This run uses the ASAP7 PDK with modified .lib files. The gates' delay, capacitance and power values were changed, so the results differ from those of the original ASAP7. The other PDK files (.lef, .gds, wire RC) are unchanged.

--- src/rtl/imem_prog_loader.sv ---
// imem_prog_loader: streams a program into IMEM, runs the core, flags halt/timeout.
// Optional macro HALT_ECALL_EN: an ECALL fetched in RUN also halts the core.
module imem_prog_loader #(
  parameter int DATA_W      = 32,
  parameter int DEPTH       = 64,
  parameter int ADDR_W      = $clog2(DEPTH),
  parameter int CNT_W       = 16,
  parameter int MAX_CYCLES  = 1000,
  parameter int HALT_REPEAT = 2
) (
  input  logic              clk,
  input  logic              reset,
  input  logic              load_valid,
  output logic              load_ready,
  input  logic [DATA_W-1:0] load_data,
  input  logic              load_last,
  input  logic              clear,
  output logic              imem_we,
  output logic [ADDR_W-1:0] imem_addr,
  output logic [DATA_W-1:0] imem_wdata,
  output logic              core_reset_n,
  output logic              core_en,
  input  logic [31:0]       core_pc,
  input  logic [DATA_W-1:0] core_instr,
  output logic              done,
  output logic              timeout,
  output logic [CNT_W-1:0]  cycle_count,
  output logic [ADDR_W:0]   words_loaded
);

  localparam int HW = $clog2(HALT_REPEAT + 1);

  localparam logic [DATA_W-1:0] BEQ_SELF =
    DATA_W'(32'h0000_0063);
  localparam logic [CNT_W-1:0] CNT_LAST =
    CNT_W'(MAX_CYCLES - 1);
  localparam logic [ADDR_W:0] LAST_IDX =
    (ADDR_W + 1)'(DEPTH - 1);
  localparam logic [HW-1:0] HALT_LAST =
    HW'(HALT_REPEAT - 1);

  // S_FLUSH lets the final IMEM write land before the core fetches
  typedef enum logic [2:0] {
    S_IDLE,
    S_LOAD,
    S_FLUSH,
    S_RUN,
    S_DONE,
    S_TIMEOUT
  } state_t;

  state_t          state;
  logic [31:0]     prev_pc;
  logic            prev_valid;
  logic [HW-1:0]   halt_cnt;

  logic accept;
  logic last_word;
  logic pc_hold;
  logic beq_hit;
  logic ecall_hit;
  logic halt_now;

  assign accept    = load_valid && load_ready;
  assign last_word = load_last || (words_loaded == LAST_IDX);
  assign pc_hold   = prev_valid && (core_pc == prev_pc);
  assign beq_hit   = (core_instr == BEQ_SELF) && pc_hold;

`ifdef HALT_ECALL_EN
  assign ecall_hit = (core_instr == DATA_W'(32'h0000_0073));
`else
  assign ecall_hit = 1'b0;
`endif

  assign halt_now = (beq_hit && (halt_cnt == HALT_LAST))
                  || ecall_hit;

  always_ff @(posedge clk or posedge reset) begin
    if (reset) begin
      state        <= S_IDLE;
      load_ready   <= 1'b0;
      imem_we      <= 1'b0;
      imem_addr    <= '0;
      imem_wdata   <= '0;
      core_reset_n <= 1'b0;
      core_en      <= 1'b0;
      done         <= 1'b0;
      timeout      <= 1'b0;
      cycle_count  <= '0;
      words_loaded <= '0;
      prev_pc      <= '0;
      prev_valid   <= 1'b0;
      halt_cnt     <= '0;
    end else begin
      imem_we <= 1'b0;
      unique case (state)
        S_IDLE: begin
          state      <= S_LOAD;
          load_ready <= 1'b1;
        end
        S_LOAD: begin
          if (accept) begin
            imem_we      <= 1'b1;
            imem_addr    <= words_loaded[ADDR_W-1:0];
            imem_wdata   <= load_data;
            words_loaded <= words_loaded + (ADDR_W + 1)'(1);
            if (last_word) begin
              load_ready <= 1'b0;
              state      <= S_FLUSH;
            end
          end
        end
        S_FLUSH: begin
          state        <= S_RUN;
          core_reset_n <= 1'b1;
          core_en      <= 1'b1;
          prev_valid   <= 1'b0;
          halt_cnt     <= '0;
        end
        S_RUN: begin
          prev_pc    <= core_pc;
          prev_valid <= 1'b1;
          halt_cnt   <= beq_hit ? halt_cnt + HW'(1) : '0;
          if (halt_now) begin
            state   <= S_DONE;
            done    <= 1'b1;
            core_en <= 1'b0;
          end else if (cycle_count == CNT_LAST) begin
            state   <= S_TIMEOUT;
            timeout <= 1'b1;
            core_en <= 1'b0;
          end else if (cycle_count != '1) begin
            cycle_count <= cycle_count + CNT_W'(1);
          end
        end
        S_DONE, S_TIMEOUT: begin
          if (clear) begin
            state        <= S_IDLE;
            done         <= 1'b0;
            timeout      <= 1'b0;
            cycle_count  <= '0;
            words_loaded <= '0;
            core_reset_n <= 1'b0;
          end
        end
        default: state <= S_IDLE;
      endcase
    end
  end

endmodule
--- config.mk ---
export PLATFORM = asap7
export DESIGN_NAME = imem_prog_loader
export DESIGN_NICKNAME = d
export VERILOG_FILES = /design/src/rtl/imem_prog_loader.sv
export SDC_FILE = /design/constraint.sdc
export NUM_CORES = 1
export LEC_CHECK = 0
export BUFFER_PORTS_ARGS = -buffer_cell BUFx4_ASAP7_75t_R
export CORE_MARGIN = 1
export CORE_UTILIZATION = 59
export CORNER = WC
export DETAILED_ROUTE_END_ITERATION = 10
export PLACE_DENSITY = 0.87
export SYNTH_ARGS = -nofsm -noshare
export SYNTH_HDL_FRONTEND = slang
export SYNTH_SLANG_ARGS = --single-unit
export WC_NLDM_LIB_FILES = /design/modified/asap7sc7p5t_AO_RVT_SS_nldm_211120.lib /design/modified/asap7sc7p5t_INVBUF_RVT_SS_nldm_220122.lib /design/modified/asap7sc7p5t_OA_RVT_SS_nldm_211120.lib /design/modified/asap7sc7p5t_SIMPLE_RVT_SS_nldm_211120.lib /design/modified/asap7sc7p5t_SEQ_RVT_SS_nldm_220123.lib
--- constraint.sdc ---
# times in ps, capacitances in fF
create_clock -name clk -period 3170 [get_ports clk]
set_clock_uncertainty 10 [all_clocks]
set_input_delay 317 -clock clk [delete_from_list [all_inputs] [get_ports clk]]
set_output_delay 317 -clock clk [all_outputs]
set_load 1 [all_outputs]
--- asap7_excerpts/config.mk ---
# From asap7/config.mk (excerpt)
# The design's config.mk overrides what is set with ?=.
export DONT_USE_CELLS          = *x1p*_ASAP7* *xp*_ASAP7*
export DONT_USE_CELLS          += SDF* ICG*
export MIN_ROUTING_LAYER       ?= M2
export MIN_CLK_ROUTING_LAYER   ?= M4
export MAX_ROUTING_LAYER       ?= M7
--- asap7_excerpts/tech.lef ---
# From asap7/lef/asap7_tech_1x_201209.lef (excerpt)
LAYER M2
  TYPE ROUTING ;
  DIRECTION HORIZONTAL ;
  WIDTH 0.018 ;
  PITCH 0.045 0.036 ;
END M2
LAYER M3
  TYPE ROUTING ;
  DIRECTION VERTICAL ;
  PITCH 0.036 ;
  WIDTH 0.018 ;
END M3
LAYER M4
  TYPE ROUTING ;
  DIRECTION HORIZONTAL ;
  PITCH 0.048 ;
  WIDTH 0.024 ;
END M4
LAYER M5
  TYPE ROUTING ;
  DIRECTION VERTICAL ;
  PITCH 0.048 ;
  WIDTH 0.024 ;
END M5
LAYER M6
  TYPE ROUTING ;
  DIRECTION HORIZONTAL ;
  PITCH 0.064 ;
  WIDTH 0.032 ;
END M6
LAYER M7
  TYPE ROUTING ;
  DIRECTION VERTICAL ;
  PITCH 0.064 ;
  WIDTH 0.032 ;
  TYPE ROUTING ;
  DIRECTION VERTICAL ;
END M7
# From asap7/lef/asap7sc7p5t_28_R_1x_220121a.lef (excerpt)
SITE asap7sc7p5t
  CLASS CORE ;
  SIZE 0.054 BY 0.270 ;
END asap7sc7p5t
--- asap7_excerpts/setRC.tcl ---
# From asap7/setRC.tcl (excerpt)
# Resistance in kohm and capacitance in fF, per um of wire. Final timing uses extracted values instead.
set_layer_rc -layer M2 -resistance 4.62311E-02 -capacitance 1.84542E-01
set_layer_rc -layer M3 -resistance 3.63251E-02 -capacitance 1.53955E-01
set_layer_rc -layer M4 -resistance 2.03083E-02 -capacitance 1.89434E-01
set_layer_rc -layer M5 -resistance 1.93005E-02 -capacitance 1.71593E-01
set_layer_rc -layer M6 -resistance 1.18619E-02 -capacitance 1.76146E-01
set_layer_rc -layer M7 -resistance 1.25311E-02 -capacitance 1.47030E-01
set_wire_rc -signal -resistance 3.23151E-02 -capacitance 1.73323E-01
set_wire_rc -clock -resistance 5.13971E-02 -capacitance 1.44549E-01
--- asap7_excerpts/modified/cells.lib ---
/* Modified .lib (not the original ASAP7 values) */
/* An excerpt, not the whole library; the values are the modified ones that the flow read. It holds,
   for a selection of cell families, the type with the most total area after synthesis (run 1). It
   also covers part of the worst setup path after layout (run 1). Some of that path's arcs have
   their delay table, with only the index points near the path's slews and loads. The other tables
   are samples, cut to their first index points. All files have the units and conditions of the
   first. Other cells, attributes and tables are omitted. */
/* /design/modified/asap7sc7p5t_AO_RVT_SS_nldm_211120.lib (modified) */
library (asap7sc7p5t_AO_RVT_SS_nldm_211120) {
  delay_model : table_lookup;
  capacitive_load_unit (1,ff);
  leakage_power_unit : "1pW";
  time_unit : "1ps";
  voltage_unit : "1V";
  nom_voltage : 0.63;
  lu_table_template (delay_template_7x7_x1) {
    variable_1 : input_net_transition;
    variable_2 : total_output_net_capacitance;
  }
  cell (AO21x2_ASAP7_75t_R) {
    area : 0.10206;
    pin (Y) {
      direction : output;
      function : "(A1 * A2) + (B)";
      timing () {
        related_pin : "A1";
        timing_sense : positive_unate;
        timing_type : combinational;
        cell_fall (delay_template_7x7_x1) {
          index_1 ("80, 160, 320");
          index_2 ("2.88, 5.76, 11.52");
          values ( \
            "70.619, 80.4338, 97.2815", \
            "87.3684, 97.5721, 114.826", \
            "109.801, 120.65, 138.456" \
          );
        }
      }
    }
    pin (A1) {
      direction : input;
      capacitance : 0.535551;
    }
    pin (A2) {
      direction : input;
      capacitance : 0.550873;
    }
    pin (B) {
      direction : input;
      capacitance : 0.5515;
    }
  }
  cell (AOI211x1_ASAP7_75t_R) {
    area : 0.17496;
    leakage_power () {
      value : 1370.51;
    }
    pin (Y) {
      direction : output;
      function : "(!A1 * !B * !C) + (!A2 * !B * !C)";
    }
    pin (A1) {
      direction : input;
      capacitance : 0.79116;
    }
    pin (A2) {
      direction : input;
      capacitance : 0.876576;
    }
    pin (B) {
      direction : input;
      capacitance : 0.852921;
    }
    pin (C) {
      direction : input;
      capacitance : 0.940585;
    }
  }
}
/* /design/modified/asap7sc7p5t_INVBUF_RVT_SS_nldm_220122.lib (modified) */
library (asap7sc7p5t_INVBUF_RVT_SS_nldm_211120) {
  lu_table_template (delay_template_7x7_x1) {
    variable_1 : input_net_transition;
    variable_2 : total_output_net_capacitance;
  }
  cell (BUFx2_ASAP7_75t_R) {
    area : 0.0729;
    leakage_power () {
      value : 1753.89;
    }
    pin (Y) {
      direction : output;
      function : "A";
    }
    pin (A) {
      direction : input;
      capacitance : 0.643255;
    }
  }
  cell (BUFx4_ASAP7_75t_R) {
    area : 0.10206;
    pin (Y) {
      direction : output;
      function : "A";
      timing () {
        related_pin : "A";
        timing_sense : positive_unate;
        timing_type : combinational;
        cell_fall (delay_template_7x7_x1) {
          index_1 ("5, 10");
          index_2 ("2.88, 5.76");
          values ( \
            "60.8236, 69.3185", \
            "63.2644, 71.7555" \
          );
        }
      }
    }
    pin (A) {
      direction : input;
      capacitance : 0.649459;
    }
  }
  cell (INVx1_ASAP7_75t_R) {
    area : 0.04374;
    leakage_power () {
      value : 473.796;
    }
    pin (Y) {
      direction : output;
      function : "!A";
      timing () {
        related_pin : "A";
        timing_sense : negative_unate;
        timing_type : combinational;
        cell_rise (delay_template_7x7_x1) {
          index_1 ("5, 10, 20");
          index_2 ("0.72, 1.44");
          values ( \
            "17.8849, 26.3219", \
            "21.0699, 29.5652", \
            "27.378, 36.0518" \
          );
        }
      }
    }
    pin (A) {
      direction : input;
      capacitance : 0.711882;
    }
  }
}
/* /design/modified/asap7sc7p5t_OA_RVT_SS_nldm_211120.lib (modified) */
library (asap7sc7p5t_OA_RVT_SS_nldm_211120) {
  lu_table_template (delay_template_7x7_x1) {
    variable_1 : input_net_transition;
    variable_2 : total_output_net_capacitance;
  }
  power_lut_template (power_template_7x7_x1) {
    variable_1 : input_transition_time;
    variable_2 : total_output_net_capacitance;
  }
  cell (OA21x2_ASAP7_75t_R) {
    area : 0.10206;
    leakage_power () {
      value : 1647.15;
    }
    pin (Y) {
      direction : output;
      function : "(A1 * B) + (A2 * B)";
      internal_power () {
        related_pin : "B";
        when : "(!A1 * A2)";
        rise_power (power_template_7x7_x1) {
          index_1 ("5, 10");
          index_2 ("1.44, 2.88, 5.76");
          values ( \
            "0.133524, 0.13939, 0.144855", \
            "0.131656, 0.137315, 0.142874" \
          );
        }
      }
    }
    pin (A1) {
      direction : input;
      capacitance : 0.574566;
    }
    pin (A2) {
      direction : input;
      capacitance : 0.608075;
    }
    pin (B) {
      direction : input;
      capacitance : 0.595401;
    }
  }
  cell (OAI21x1_ASAP7_75t_R) {
    area : 0.11664;
    pin (Y) {
      direction : output;
      function : "(!A1 * !A2) + (!B)";
      timing () {
        related_pin : "A2";
        timing_sense : negative_unate;
        timing_type : combinational;
        cell_rise (delay_template_7x7_x1) {
          index_1 ("40, 80");
          index_2 ("0.72, 1.44, 2.88");
          values ( \
            "38.2066, 46.9267, 62.8682", \
            "47.3495, 58.348, 77.2474" \
          );
        }
      }
    }
    pin (A1) {
      direction : input;
      capacitance : 1.15163;
    }
    pin (A2) {
      direction : input;
      capacitance : 0.979291;
    }
    pin (B) {
      direction : input;
      capacitance : 1.30767;
    }
  }
}
/* /design/modified/asap7sc7p5t_SIMPLE_RVT_SS_nldm_211120.lib (modified) */
library (asap7sc7p5t_SIMPLE_RVT_SS_nldm_211120) {
  lu_table_template (delay_template_7x7_x1) {
    variable_1 : input_net_transition;
    variable_2 : total_output_net_capacitance;
  }
  power_lut_template (power_template_7x7_x1) {
    variable_1 : input_transition_time;
    variable_2 : total_output_net_capacitance;
  }
  cell (AND3x1_ASAP7_75t_R) {
    area : 0.08748;
    leakage_power () {
      value : 1507.8;
    }
    pin (Y) {
      direction : output;
      function : "(A * B * C)";
      timing () {
        related_pin : "A";
        timing_sense : positive_unate;
        timing_type : combinational;
        cell_rise (delay_template_7x7_x1) {
          index_1 ("5, 10");
          index_2 ("0.72, 1.44");
          values ( \
            "43.69, 51.6379", \
            "45.3392, 53.2402" \
          );
        }
      }
    }
    pin (A) {
      direction : input;
      capacitance : 0.641942;
    }
    pin (B) {
      direction : input;
      capacitance : 0.598026;
    }
    pin (C) {
      direction : input;
      capacitance : 0.597101;
    }
  }
  cell (NAND2x1_ASAP7_75t_R) {
    area : 0.08748;
    leakage_power () {
      value : 581.343;
    }
    pin (Y) {
      direction : output;
      function : "(!A) + (!B)";
      timing () {
        related_pin : "A";
        timing_sense : negative_unate;
        timing_type : combinational;
        cell_rise (delay_template_7x7_x1) {
          index_1 ("5, 10, 20");
          index_2 ("0.72, 1.44, 2.88");
          values ( \
            "22.1914, 29.228, 43.0047", \
            "24.629, 31.726, 45.5599", \
            "29.8736, 36.9276, 50.7619" \
          );
        }
      }
      internal_power () {
        related_pin : "B";
        rise_power (power_template_7x7_x1) {
          index_1 ("5, 10, 20");
          index_2 ("0.72, 1.44");
          values ( \
            "0.142447, 0.146903", \
            "0.136597, 0.142176", \
            "0.132054, 0.135063" \
          );
        }
      }
    }
    pin (A) {
      direction : input;
      capacitance : 1.08213;
    }
    pin (B) {
      direction : input;
      capacitance : 1.0816;
    }
  }
  cell (NOR2x1_ASAP7_75t_R) {
    area : 0.08748;
    leakage_power () {
      value : 1406.63;
    }
    pin (Y) {
      direction : output;
      function : "(!A * !B)";
      timing () {
        related_pin : "A";
        timing_sense : negative_unate;
        timing_type : combinational;
        cell_rise (delay_template_7x7_x1) {
          index_1 ("5, 10");
          index_2 ("0.72, 1.44");
          values ( \
            "19.662, 26.2187", \
            "21.9633, 28.5686" \
          );
        }
      }
    }
    pin (A) {
      direction : input;
      capacitance : 0.902597;
    }
    pin (B) {
      direction : input;
      capacitance : 0.917428;
    }
  }
  cell (OR2x2_ASAP7_75t_R) {
    area : 0.08748;
    leakage_power () {
      value : 1687.37;
    }
    pin (Y) {
      direction : output;
      function : "(A) + (B)";
    }
    pin (A) {
      direction : input;
      capacitance : 0.491955;
    }
    pin (B) {
      direction : input;
      capacitance : 0.506294;
    }
  }
  cell (OR4x1_ASAP7_75t_R) {
    area : 0.10206;
    pin (Y) {
      direction : output;
      function : "(A) + (B) + (C) + (D)";
      timing () {
        related_pin : "C";
        timing_sense : positive_unate;
        timing_type : combinational;
        cell_fall (delay_template_7x7_x1) {
          index_1 ("40, 80");
          index_2 ("1.44, 2.88, 5.76");
          values ( \
            "109.536, 125.712, 152.441", \
            "119.952, 136.221, 163.15" \
          );
        }
      }
      timing () {
        related_pin : "D";
        timing_sense : positive_unate;
        timing_type : combinational;
        cell_fall (delay_template_7x7_x1) {
          index_1 ("20, 40");
          index_2 ("0.72, 1.44, 2.88");
          values ( \
            "95.528, 105.637, 121.789", \
            "100.627, 110.747, 126.887" \
          );
        }
      }
    }
    pin (A) {
      direction : input;
      capacitance : 0.576148;
    }
    pin (B) {
      direction : input;
      capacitance : 0.530275;
    }
    pin (C) {
      direction : input;
      capacitance : 0.526087;
    }
    pin (D) {
      direction : input;
      capacitance : 0.545944;
    }
  }
  cell (OR5x1_ASAP7_75t_R) {
    area : 0.11664;
    pin (Y) {
      direction : output;
      function : "(A) + (B) + (C) + (D) + (E)";
      timing () {
        related_pin : "E";
        timing_sense : positive_unate;
        timing_type : combinational;
        cell_fall (delay_template_7x7_x1) {
          index_1 ("10, 20, 40, 80");
          index_2 ("0.72, 1.44");
          values ( \
            "114.883, 126.233", \
            "117.941, 129.272", \
            "122.875, 134.199", \
            "131.156, 142.438" \
          );
        }
      }
    }
    pin (A) {
      direction : input;
      capacitance : 0.50238;
    }
    pin (B) {
      direction : input;
      capacitance : 0.452129;
    }
    pin (C) {
      direction : input;
      capacitance : 0.450522;
    }
    pin (D) {
      direction : input;
      capacitance : 0.451853;
    }
    pin (E) {
      direction : input;
      capacitance : 0.490537;
    }
  }
  cell (OR5x2_ASAP7_75t_R) {
    area : 0.13122;
    pin (Y) {
      direction : output;
      function : "(A) + (B) + (C) + (D) + (E)";
      timing () {
        related_pin : "C";
        timing_sense : positive_unate;
        timing_type : combinational;
        cell_fall (delay_template_7x7_x1) {
          index_1 ("20, 40, 80, 160");
          index_2 ("2.88, 5.76, 11.52");
          values ( \
            "150.873, 171.066, 202.803", \
            "156.331, 176.488, 208.152", \
            "166.886, 186.954, 218.552", \
            "184.96, 205.616, 237.958" \
          );
        }
      }
    }
    pin (A) {
      direction : input;
      capacitance : 0.501673;
    }
    pin (B) {
      direction : input;
      capacitance : 0.449356;
    }
    pin (C) {
      direction : input;
      capacitance : 0.447638;
    }
    pin (D) {
      direction : input;
      capacitance : 0.450076;
    }
    pin (E) {
      direction : input;
      capacitance : 0.489342;
    }
  }
  cell (TIEHIx1_ASAP7_75t_R) {
    area : 0.04374;
    leakage_power () {
      value : 0.936672;
    }
    pin (H) {
      direction : output;
      function : "1";
    }
  }
  cell (XNOR2x2_ASAP7_75t_R) {
    area : 0.16038;
    leakage_power () {
      value : 2787.97;
    }
    pin (Y) {
      direction : output;
      function : "(A * B) + (!A * !B)";
      timing () {
        related_pin : "A";
        timing_sense : positive_unate;
        timing_type : combinational;
        when : "B";
        cell_rise (delay_template_7x7_x1) {
          index_1 ("5, 10");
          index_2 ("1.44, 2.88, 5.76");
          values ( \
            "45.1163, 53.4425, 67.8287", \
            "46.9886, 55.3178, 69.7054" \
          );
        }
      }
    }
    pin (A) {
      direction : input;
      capacitance : 1.04654;
    }
    pin (B) {
      direction : input;
      capacitance : 0.996198;
    }
  }
}
/* /design/modified/asap7sc7p5t_SEQ_RVT_SS_nldm_220123.lib (modified) */
library (asap7sc7p5t_SEQ_RVT_SS_nldm_220123) {
  lu_table_template (delay_template_7x7) {
    variable_1 : input_net_transition;
    variable_2 : total_output_net_capacitance;
  }
  power_lut_template (passive_power_template_7x1) {
    variable_1 : input_transition_time;
  }
  cell (DFFASRHQNx1_ASAP7_75t_R) {
    area : 0.37908;
    leakage_power () {
      value : 4605.05;
    }
    pin (QN) {
      direction : output;
      function : "IQN";
      timing () {
        related_pin : "CLK";
        timing_sense : non_unate;
        timing_type : rising_edge;
        cell_rise (delay_template_7x7) {
          index_1 ("5, 10, 20");
          index_2 ("0.72, 1.44, 2.88");
          values ( \
            "119.15, 131.996, 153.299", \
            "122.06, 134.93, 156.226", \
            "127.935, 140.817, 162.116" \
          );
        }
      }
    }
    pin (CLK) {
      direction : input;
      capacitance : 0.4904;
      internal_power () {
        when : "(!D * !RESETN * !SETN * !QN)";
        rise_power (passive_power_template_7x1) {
          index_1 ("5, 10, 20");
          values ( \
            "0.322647, 0.320258, 0.316473" \
          );
        }
      }
    }
    pin (D) {
      direction : input;
      capacitance : 0.596426;
    }
    pin (RESETN) {
      direction : input;
      capacitance : 0.795548;
    }
    pin (SETN) {
      direction : input;
      capacitance : 1.15984;
    }
    ff (IQN,IQNN) {
      clear : "!SETN";
      clocked_on : "CLK";
      next_state : "!D";
      preset : "!RESETN";
    }
  }
}
Results with the modified .lib:
# ---- Use of the excerpt's cells after synthesis (run 1)
# cell count total_area_um2
set synth_cell_usage {}
lappend synth_cell_usage {DFFASRHQNx1 105 39.803}
lappend synth_cell_usage {OA21x2 73 7.450}
lappend synth_cell_usage {NAND2x1 48 4.199}
lappend synth_cell_usage {INVx1 86 3.762}
lappend synth_cell_usage {OR2x2 40 3.499}
lappend synth_cell_usage {XNOR2x2 16 2.566}
lappend synth_cell_usage {BUFx2 23 1.677}
lappend synth_cell_usage {OR4x1 16 1.633}
lappend synth_cell_usage {AOI211x1 9 1.575}
lappend synth_cell_usage {AND3x1 17 1.487}
lappend synth_cell_usage {OAI21x1 11 1.283}
lappend synth_cell_usage {NOR2x1 14 1.225}
lappend synth_cell_usage {OR5x1 8 0.933}
lappend synth_cell_usage {OR5x2 1 0.131}
lappend synth_cell_usage {AO21x2 1 0.102}
lappend synth_cell_usage {TIEHIx1 1 0.044}
lappend synth_cell_usage {{types not in the excerpt (23)} 96 10.906}
lappend synth_cell_usage {total 565 82.275}

# ---- Worst setup path after layout (run 1), arc by arc
# Extracted parasitics: loads include the wires, and delays are computed at the effective capacitance, not at the whole load.
dict set report layout_launch {
  kind {input port to flip-flop}
  port_arrival_ps 317.0
}
# cell pins edges wire_delay_in_ps input_transition_ps fanout output_load_fF arc_delay_ps
set layout_path_arcs {}
lappend layout_path_arcs {BUFx4 {A to Y} {fall to fall} 0.1 0.2 1 0.92 52.7}
lappend layout_path_arcs {OR4x1 {D to Y} {fall to fall} 0.1 23.9 1 0.83 98.1}
lappend layout_path_arcs {OR5x1 {E to Y} {fall to fall} 0.1 37.1 1 0.77 122.9}
lappend layout_path_arcs {OR4x1 {C to Y} {fall to fall} 0.1 41.7 2 1.78 113.7}
lappend layout_path_arcs {OR5x2 {C to Y} {fall to fall} 0.3 54.4 12 11.51 210.5}
lappend layout_path_arcs {BUFx2 {A to Y} {fall to fall} 3.0 140.1 11 13.61 144.9}
lappend layout_path_arcs {AO21x2 {A1 to Y} {fall to fall} 3.2 124.9 4 4.45 85.2}
lappend layout_path_arcs {OAI21x1 {A2 to Y} {fall to rise} 0.8 42.8 1 0.65 38.0}
dict set report layout_path_end {
  arrival_ps 1190.5
  required_ps 3268.2
  slack_ps 2077.7
}

Results with the modified .lib:
==> results of run 1 <==
-- flip-flops by register name (all words and copies together) (netlist names), 2 cells and up --
| register | cells |
|---|---|
| imem_wdata | 32 |
| prev_pc | 32 |
| cycle_count | 16 |
| words_loaded | 7 |
| imem_addr | 6 |
| state | 3 |
| halt_cnt | 2 |
-- per-stage QoR --
| step | hold WS [ps] | cells | area [sq um] |
|---|---|---|---|
| finish | 134 | 919 | 107 |
| global route | 137 | 919 | 107 |
| CTS | 137 | 919 | 107 |
| detailed placement | 140 | 903 | 105 |
| global placement | 136 | 903 | 105 |
| floorplan | 131 | 669 | 86.8 |
-- synth_stat cells (7+ instances only) --
library cell	instances
DFFASRHQNx1	105
INVx1	86
OA21x2	73
NAND2x1	48
OR2x2	40
BUFx2	23
AND3x1	17
OR4x1	16
XNOR2x2	16
OR3x1	15
AND2x2	14
NOR2x1	14
AO21x1	13
OAI21x1	11
AOI211x1	9
OAI22x1	9
OR5x1	8
AND4x1	7
-- worst max-delay path by stage --
stage                    from        endpoint  slack [ps]  cells past startpoint
3_3_place_gp   core_instr[19]  cycle_count[3]        1909                      8
3_5_place_dp   core_instr[19]  cycle_count[3]        1893                      8
5_1_grt        core_instr[19]  cycle_count[3]        2070                      8
4_1_cts        core_instr[19]  cycle_count[3]        2081                      8
2_1_floorplan           reset         core_en        1766                      1
6_report       core_instr[19]  cycle_count[3]        2078                      8
-- worst register-to-register path: stages (launching register included) --
cell	delay, ps
DFFASRHQNx1	202
AND2x2	71
OR5x1	109
OR5x1	132
OR5x2	215
BUFx2	148
AO21x2	88
OAI21x1	39
-- area by class of cell --
type	count	area, sq um	area share (%)
multi-input combinational	347	36.6	34.2
clock inverter	4	0.335	0.313
sequential	105	39.8	37.2
inverter	86	3.85	3.59
clock buffer	12	1.74	1.62
timing repair buffer	174	17.7	16.5
tap	86	2.51	2.34
tie	105	4.59	4.29
-- routing by layer --
metal  wire length [um]  vias to the layer above  share of wire [%]  track usage (%)
M6                    0                        0                  0                0
M1                    -                     2308                  -                -
M7                    0                        -                  0                0
M5                  120                        0                7.0             5.53
M2                  601                     3284                 35             25.5
M4                  179                      116                 10             2.68
M3                  817                      463                 48             21.3
-- logic make-up after synthesis --
family,count (synthesis)
buffers and inverters,112
flip-flops,105
other,1
AO/OA/AOI/OAI,138
XOR/XNOR,17
AND/OR/NAND/NOR,192
-- power groups by stage --
stage                     Clock, mW  Sequential, mW  Combinational, mW
after global placement            0          0.0882             0.0800
after CTS                    0.0219          0.0871             0.0815
after detailed placement          0          0.0886             0.0810
final                        0.0217          0.0871             0.0813
after global routing         0.0229          0.0880             0.0849
after floorplan                   0          0.0874             0.0580
==> flow_summary.yaml, run 1 <==
run_status:
  status: "finished, final reports clean"
clock_network:
  cts_buffer_depth: 2
  cts_tree: "done"
  numCtsBuffers: 9
  postCtsSetupRepairBufs: 0
  hold_buffers: 0
  clk_latency_ps: 168
  cts_sinks: 105
  htree_levels: 3
  cts_resized: 0
  cts-root-buf: "BUFx4"
  cts.clk_slew.worst_paths_ps: 71
power:
  p_switching_mw: 0.0550
  p_per_area_nw_per_um2: 1780
  p_leak_nw: 1040
  p_seq_share_pct: 45.8
  switching_share_pct: 28.9
  finalPower_mw: 0.190
  pwr-share-comb_pct: 42.8
  peakVddDrop_mv: 0.798
  clockPowerShare_pct: 11.4
  p_int_mw: 0.134
yosys:
  synth_top_cell_by_area: "DFFASRHQNx1"
  synth_top_area_share_pct: 48.4
  yosysSeqAreaShare_pct: 48.4
  synth-simple-area-share_pct: 22.0
  synthCells: 565
  synth_ff_type: "DFFASRHQNx1"
  syn_avg_cell_area_sq_um: 0.146
  synth_area_sq_um: 82.3
  synth_comb_area_leader: "simple AND/OR/NAND/NOR gates"
  synth-seq-cells: 105
  synth_compound_area_share_pct: 19.2
  synthArstFlopShare_pct: 100
  synth_warnings: 1
  synth_xor_area_share_pct: 3.31
  ys_types: 39
  synth-adder-area-share_pct: 0
  netlist_top_cells_area: "DFFASRHQNx1, OA21x2, NAND2x1, INVx1, OR2x2"
finish:
  insertedDiodeCount: 0
  final_nets: 929
  fillers: 665
  drive_gt1_share_pct: 41.9
  area_delta_synth_final_pct: 30.2
  final_cell_mix: "BUFx4, DFFASRHQNx1, TIEHIx1"
  final_core_util_pct: 78.4
  layout_commonest_cell: "BUFx4"
worst_setup_path:
  crit_chain: "BUFx4 > OR4x1 > OR5x1 > OR4x1 > OR5x2 > BUFx2 > AO21x2 > OAI21x1"
  cpPeakStageDelay_ps: 210
  r2r_cells: 7
  cp.required_ps: 3268
  cp.arrival_ps: 1191
  path_buf_inv: 2
  worst_setup_path_start_kind: "input port"
  path_max_fanout: 12
  r2r-end: "cycle_count[3]"
  r2r_setup_slack_ps: 2101
  cp-end-kind: "register"
  critPathKind: "in2reg"
  cp_slowest_cell: "OR5x2"
  crit_family: "simple AND/OR/NAND/NOR gates"
  worstReg2RegStart: "prev_pc[16]"
  cpMostUsedCell: "OR4x1"
drt:
  route.vias.total: 6171
  dr.pass1.iters: 4
  wire_per_inst_um: 1.87
  drtIter0Drc: 131
  antenna_left: 0
  drt-vias-per-instance: 6.71
  drcViolationCount: 0
  wl_um: 1720
flow_run:
  maxCapViolations: 0
floorplan:
  die_area_sq_um: 191
  design.core.area_sq_um: 137
  start_util_pct: 60.2
  die_x_um: 13.8
  ioPinCount: 168
  fp.dieH_um: 13.8
  rows: 43
sta:
  period_needed_ps: 1092
  period_share_pct: 34.5
  slew_headroom_pct: 10.6
  setup_violations: 0
  fin_tns_setup_ps: 0
  worst_slack_ps: 2078
  slew_violations: 0
  rsz0062_at_grt: "false"
  fmax_mhz: 915
  worst_pin_slew_ps: 286
  hold_viol: 0
global_routing:
  grt_pass1_wl_um: 2790
  first_global_vias: 5852
  grt_overflow: 0
  grt_max_degree: 67
  grt_usage_pct: 11.1
placement:
  dpl.hpwl_um: 1340
  port_buffers: 167
  dp_slack_ps: 1893
  gp_congestion: 0.574
hold_path:
  worstHoldPathType: "reg2reg"
  min_from: "core_reset_n"
  hold_end: "core_reset_n"
  hold_depth: 1
Note: power is estimated with default switching activity, not from simulation.
==> run 2: changes to the inputs <==
Settings changed: CORE_UTILIZATION 59 to 49, PLACE_DENSITY 0.87 to 0.77.
Clock period 3170 ps to 980 ps, I/O delays scaled along.
Results with the modified .lib:
==> flow_summary.yaml, run 2 (synthesis results as in run 1) <==
power:
  p_per_area_nw_per_um2: 5490
  pwr-share-comb_pct: 44.9
  p_int_mw: 0.424
  p_seq_share_pct: 45.3
  clockPowerShare_pct: 9.8
  finalPower_mw: 0.610
  peakVddDrop_mv: 1.56
  p_leak_nw: 1080
  p_switching_mw: 0.185
  switching_share_pct: 30.3
placement:
  dpl.hpwl_um: 1390
  gp_congestion: 0.581
  port_buffers: 167
  dp.cells: 920
  dp_slack_ps: 58.2
  dpl_cell_area_sq_um: 106
clock_network:
  cts_tree: "done"
  cts_buffer_depth: 2
  cts_resized: 0
  cts_sinks: 105
  cts.clk_slew.worst_paths_ps: 85
  clk_latency_ps: 172
  cts-root-buf: "BUFx4"
  numCtsBuffers: 9
  htree_levels: 3
sta:
  period_share_pct: 95.6
  hold_viol: 0
  slew_headroom_pct: 21.1
  fin_tns_setup_ps: 0
  setup_violations: 0
  fmax_mhz: 1070
  holdWs_ps: 10.7
  period_needed_ps: 937
  rsz0062_at_grt: "false"
  worst_slack_ps: 43.3
  slew_violations: 0
  worst_pin_slew_ps: 253
global_routing:
  first_global_vias: 5980
  grt_usage_pct: 9.86
  grt_pass1_wl_um: 2920
  grt_max_degree: 57
  use_m2_pct: 22.9
  use_m4_pct: 2.88
  grt_use_m3_pct: 18.8
  grt_overflow: 0
  top_usage_layer: "M2"
run_status:
  status: "finished, final reports clean"
drt:
  dr.pass1.iters: 4
  wire_per_inst_um: 1.85
  antenna_left: 0
  drt-vias-per-instance: 6.50
  drcViolationCount: 0
  drtIter0Drc: 193
  route.vias.total: 6357
  wl_um: 1810
floorplan:
  rows: 47
  die_area_sq_um: 224
  fp.dieH_um: 15.0
  design.core.area_sq_um: 164
  ioPinCount: 168
  start_util_pct: 50.2
  die_x_um: 15.0
worst_setup_path:
  path_max_fanout: 22
  cp_slowest_cell: "DFFASRHQNx1"
  worst_setup_path_start_kind: "register"
  critPathKind: "reg2reg"
  cp.arrival_ps: 1043
  cp.required_ps: 1086
  cpMostUsedCell: "OR5x1"
  cpPeakStageDelay_ps: 201
  cp-end-kind: "register"
  path_buf_inv: 1
  crit_chain: "AO22x1 > OR5x1 > OR5x1 > OR5x2 > BUFx6f > AO21x2 > OAI21x1"
  crit_family: "simple AND/OR/NAND/NOR gates"
finish:
  drive_gt1_share_pct: 45.2
  finalNonFillerCells: 978
  area_delta_synth_final_pct: 35.1
  layout_commonest_cell: "BUFx4"
  reg.largest.list: "imem_wdata x32, prev_pc x32, cycle_count x16"
  finalInstanceArea_sq_um: 111
  insertedDiodeCount: 0
  final_cell_mix: "BUFx4, DFFASRHQNx1, TIEHIx1"
  final_core_util_pct: 67.9
  final_nets: 980
flow_run:
  maxCapViolations: 0
hold_path:
  worstHoldPathType: "in2reg"
==> run 2: changes by cell type in the layout (fill, tap and decap cells not counted), moves of 2 or more <==
cell	before	now
BUFx2	5	54
CKINVDCx5p33	0	2
BUFx6f	1	3
INVx3	2	0
==> run 2: worst register-to-register path: cells and delay by family, from the launching register on <==
| kind | cells | stage delay [ps] |
|---|---|---|
| AOI/OAI and AO/OA | 3 | 191 |
| DFF | 1 | 201 |
| buffers and inverters | 1 | 86 |
| and+or+nand+nor | 3 | 396 |
==> run 2: per-layer routing <==
metal	vias to the layer above	wire length, um	part of all wire [%]
M4	95	169	9.3
M1	2410	-	-
M7	-	0	0
M5	0	101	5.6
M2	3452	675	37
M3	400	867	48
M6	0	0	0
==> run 2: worst paths after layout <==
kind	startpoint	endpoint	slack (ps)	cells past startpoint
hold reg to reg	core_reset_n	core_reset_n	131	1
hold / removal	load_data[26]	imem_wdata[26]	11	3
min in group asynchronous	reset	imem_wdata[12]	52	4
setup / recovery	prev_pc[12]	cycle_count[12]	43	7
setup reg to reg	prev_pc[12]	cycle_count[12]	43	7
max in group asynchronous	reset	cycle_count[7]	618	5
==> run 2: cell type report <==
| type | instances | area (sq um) |
|---|---|---|
| Clock buffer | 9 | 0.919 |
| Clock inverter | 7 | 1.11 |
| Fill cell | 810 | 52.6 |
| Inverter | 86 | 3.88 |
| Multi-Input combinational cell | 347 | 36.6 |
| Sequential cell | 105 | 39.8 |
| Tap cell | 94 | 2.74 |
| Tie cell | 105 | 4.59 |
| Timing Repair Buffer | 225 | 21.5 |
==> run 2: power groups by stage <==
stage,logic (mW),registers (mW),clock network [mW]
finish,0.274,0.277,0.0599
global route,0.285,0.280,0.0636
CTS,0.274,0.277,0.0606
detailed placement,0.271,0.281,0
global placement,0.267,0.281,0
floorplan,0.186,0.281,0
==> run 2: repair_timing <==
item | CTS | global route
hold buffers | 33 | 9
setup buffers | 0 | 0
hold endpoints to repair | 81 | 9
==> run 3: changes to the inputs <==
Settings changed: ABC_AREA set to 1.
Results with the modified .lib:
==> flow_summary.yaml, run 3 <==
sta:
  worst_slack_ps: 77.3
  rsz0062_at_grt: "false"
  hold_viol: 0
  slew_violations: 0
  fin_tns_setup_ps: 0
  fmax_mhz: 1110
  slew_headroom_pct: 11.8
  period_share_pct: 92.1
  period_needed_ps: 903
  setup_violations: 0
  worst_pin_slew_ps: 282
worst_setup_path:
  critPathKind: "reg2reg"
  cp-end-kind: "register"
  cp.arrival_ps: 1012
  cp.required_ps: 1090
  worst_setup_path_start_kind: "register"
  path_max_fanout: 24
global_routing:
  grt_max_degree: 69
  grt_overflow: 0
  grt_pass1_wl_um: 3020
  first_global_vias: 6393
  grt_usage_pct: 10.0
finish:
  reg.largest.list: "imem_wdata x32, prev_pc x32, cycle_count x16"
  drive_gt1_share_pct: 37.2
  final_cell_mix: "BUFx4, DFFASRHQNx1, TIEHIx1"
  layout_commonest_cell: "BUFx4"
  area_delta_synth_final_pct: 38.3
  insertedDiodeCount: 0
  final_nets: 1074
  fillers: 873
yosys:
  synth_compound_area_share_pct: 17.7
  synthCells: 610
  yosysSeqAreaShare_pct: 47.1
  synth-seq-cells: 105
  synth_area_sq_um: 84.5
  syn_avg_cell_area_sq_um: 0.139
  synth_ff_type: "DFFASRHQNx1"
  synth_comb_area_leader: "simple AND/OR/NAND/NOR gates"
  synthArstFlopShare_pct: 100
  synth_warnings: 1
  ys_types: 32
  synth-simple-area-share_pct: 24.4
  synth_xor_area_share_pct: 3.61
  netlist_top_cells_area: "DFFASRHQNx1, NOR2x1, AO21x1, AND3x1, INVx1"
  synth_top_cell_by_area: "DFFASRHQNx1"
  yosys.cell_count.top_type: "DFFASRHQNx1"
  synth_top_area_share_pct: 47.1
  synth.top_cells.by_count: "DFFASRHQNx1, NOR2x1, AO21x1"
  synth-adder-area-share_pct: 0
flow_run:
  maxCapViolations: 0
clock_network:
  htree_levels: 3
  cts_buffer_depth: 2
  cts_sinks: 105
  numCtsBuffers: 9
  cts_resized: 0
  clk_latency_ps: 168
  cts.clk_slew.worst_paths_ps: 77
  cts-root-buf: "BUFx4"
  cts_tree: "done"
drt:
  drt-vias-per-instance: 6.13
  dr.pass1.iters: 3
  m2_length_um: 647
  drtIter0Drc: 133
  drcViolationCount: 0
  route.vias.total: 6588
  highest_layer: "M5"
  wl_m4_um: 201
  antenna_left: 0
  route.m3.wl_um: 923
  wire_per_inst_um: 1.73
  wl_um: 1850
placement:
  dp_slack_ps: 93.2
  gp_congestion: 0.562
  dpl.hpwl_um: 1350
  port_buffers: 167
floorplan:
  ioPinCount: 168
  fp.dieH_um: 15.1
  start_util_pct: 49.9
  die_x_um: 15.1
  die_area_sq_um: 229
  rows: 48
  design.core.area_sq_um: 169
power:
  p_per_area_nw_per_um2: 5640
  peakVddDrop_mv: 1.60
  p_leak_nw: 1160
run_status:
  status: "finished, final reports clean"
hold_path:
  worstHoldPathType: "in2async"
==> run 3: cell types whose count changed after synthesis, sizes merged, moves of 9 or more <==
| cell | delta |
|---|---|
| OR3 | -14 |
| NOR2 | +91 |
| OR2 | -39 |
| OAI22 | -9 |
| NAND2 | -22 |
| XOR2 | +18 |
| OA21 | -62 |
| XNOR2 | -16 |
| OR4 | -16 |
| AND3 | +43 |
| OR5 | -9 |
| AOI21 | +27 |
| AO21 | +75 |
==> run 3: cell type report <==
cell class	count	area (sq um)	share of cell area, %
tap	96	2.80	2.39
inverter	94	4.29	3.67
clock inverter	4	0.365	0.312
timing repair buffer	272	24.9	21.3
multi-input combinational	386	38.6	33.0
tie	105	4.59	3.93
sequential	105	39.8	34.1
clock buffer	12	1.50	1.28
==> run 3: kinds of logic after synthesis <==
logic type             after synthesis
AND/OR/NAND/NOR                    221
buffers and inverters              118
flip-flops                         105
other                                1
XOR/XNOR                            19
AO/OA/AOI/OAI                      146
==> run 3: worst max-delay path, stage by stage, from the launching register on <==
cell and delay [ps]:
DFFASRHQNx1 217, NOR2x1 76, NAND2x2 51, NOR3x2 67, NAND3x2 45, NOR2x2 51
AO31x2 60, INVx2 31, AOI21x1 29, BUFx6f 105, INVx2 77, AOI21x1 32
==> run 3: final timing paths <==
path	from	end	slack, ps	cells past startpoint
hold reg to reg	cycle_count[10]	cycle_count[10]	131	1
min in group clk	clear	state[2]	21	4
max in group asynchronous	reset	words_loaded[3]	659	4
setup reg to reg	cycle_count[4]	cycle_count[0]	77	11
hold / removal	reset	prev_pc[30]	10	3
setup / recovery	cycle_count[4]	cycle_count[0]	77	11
==> run 3: repair_timing <==
action | 4_1_cts | 5_1_grt
hold buffers | 90 | 8
endpoints found under the hold margin | 110 | 8
setup buffers | 0 | 0
==> run 3: metrics by stage <==
stage	utilization, %	power [mW]	hold WS, ps	cells	area, sq um
after detailed placement	63.7	0.591	136	960	108
after global routing	69.0	0.681	1.11	1074	117
after floorplan	-	0.510	93.6	714	89.1
final	69.0	0.659	10.4	1074	117
after CTS	68.7	0.660	0.0356	1066	116
after global placement	63.7	0.585	131	960	108
==> run 3: power by group <==
group / leakage, nW / switching, mW / internal (mW)
sequential: 277 / 0.0334 / 0.235
clock: 28.8 / 0.0367 / 0.0286
combinational: 855 / 0.142 / 0.183
total: 1160 / 0.212 / 0.446
==> run 3: routing by layer <==
layer	global-route usage (%)	vias to the layer above
M2	22.4	3535
M7	0	-
M3	20.1	410
M5	3.35	0
M6	0	0
M1	-	2566
M4	3.24	77
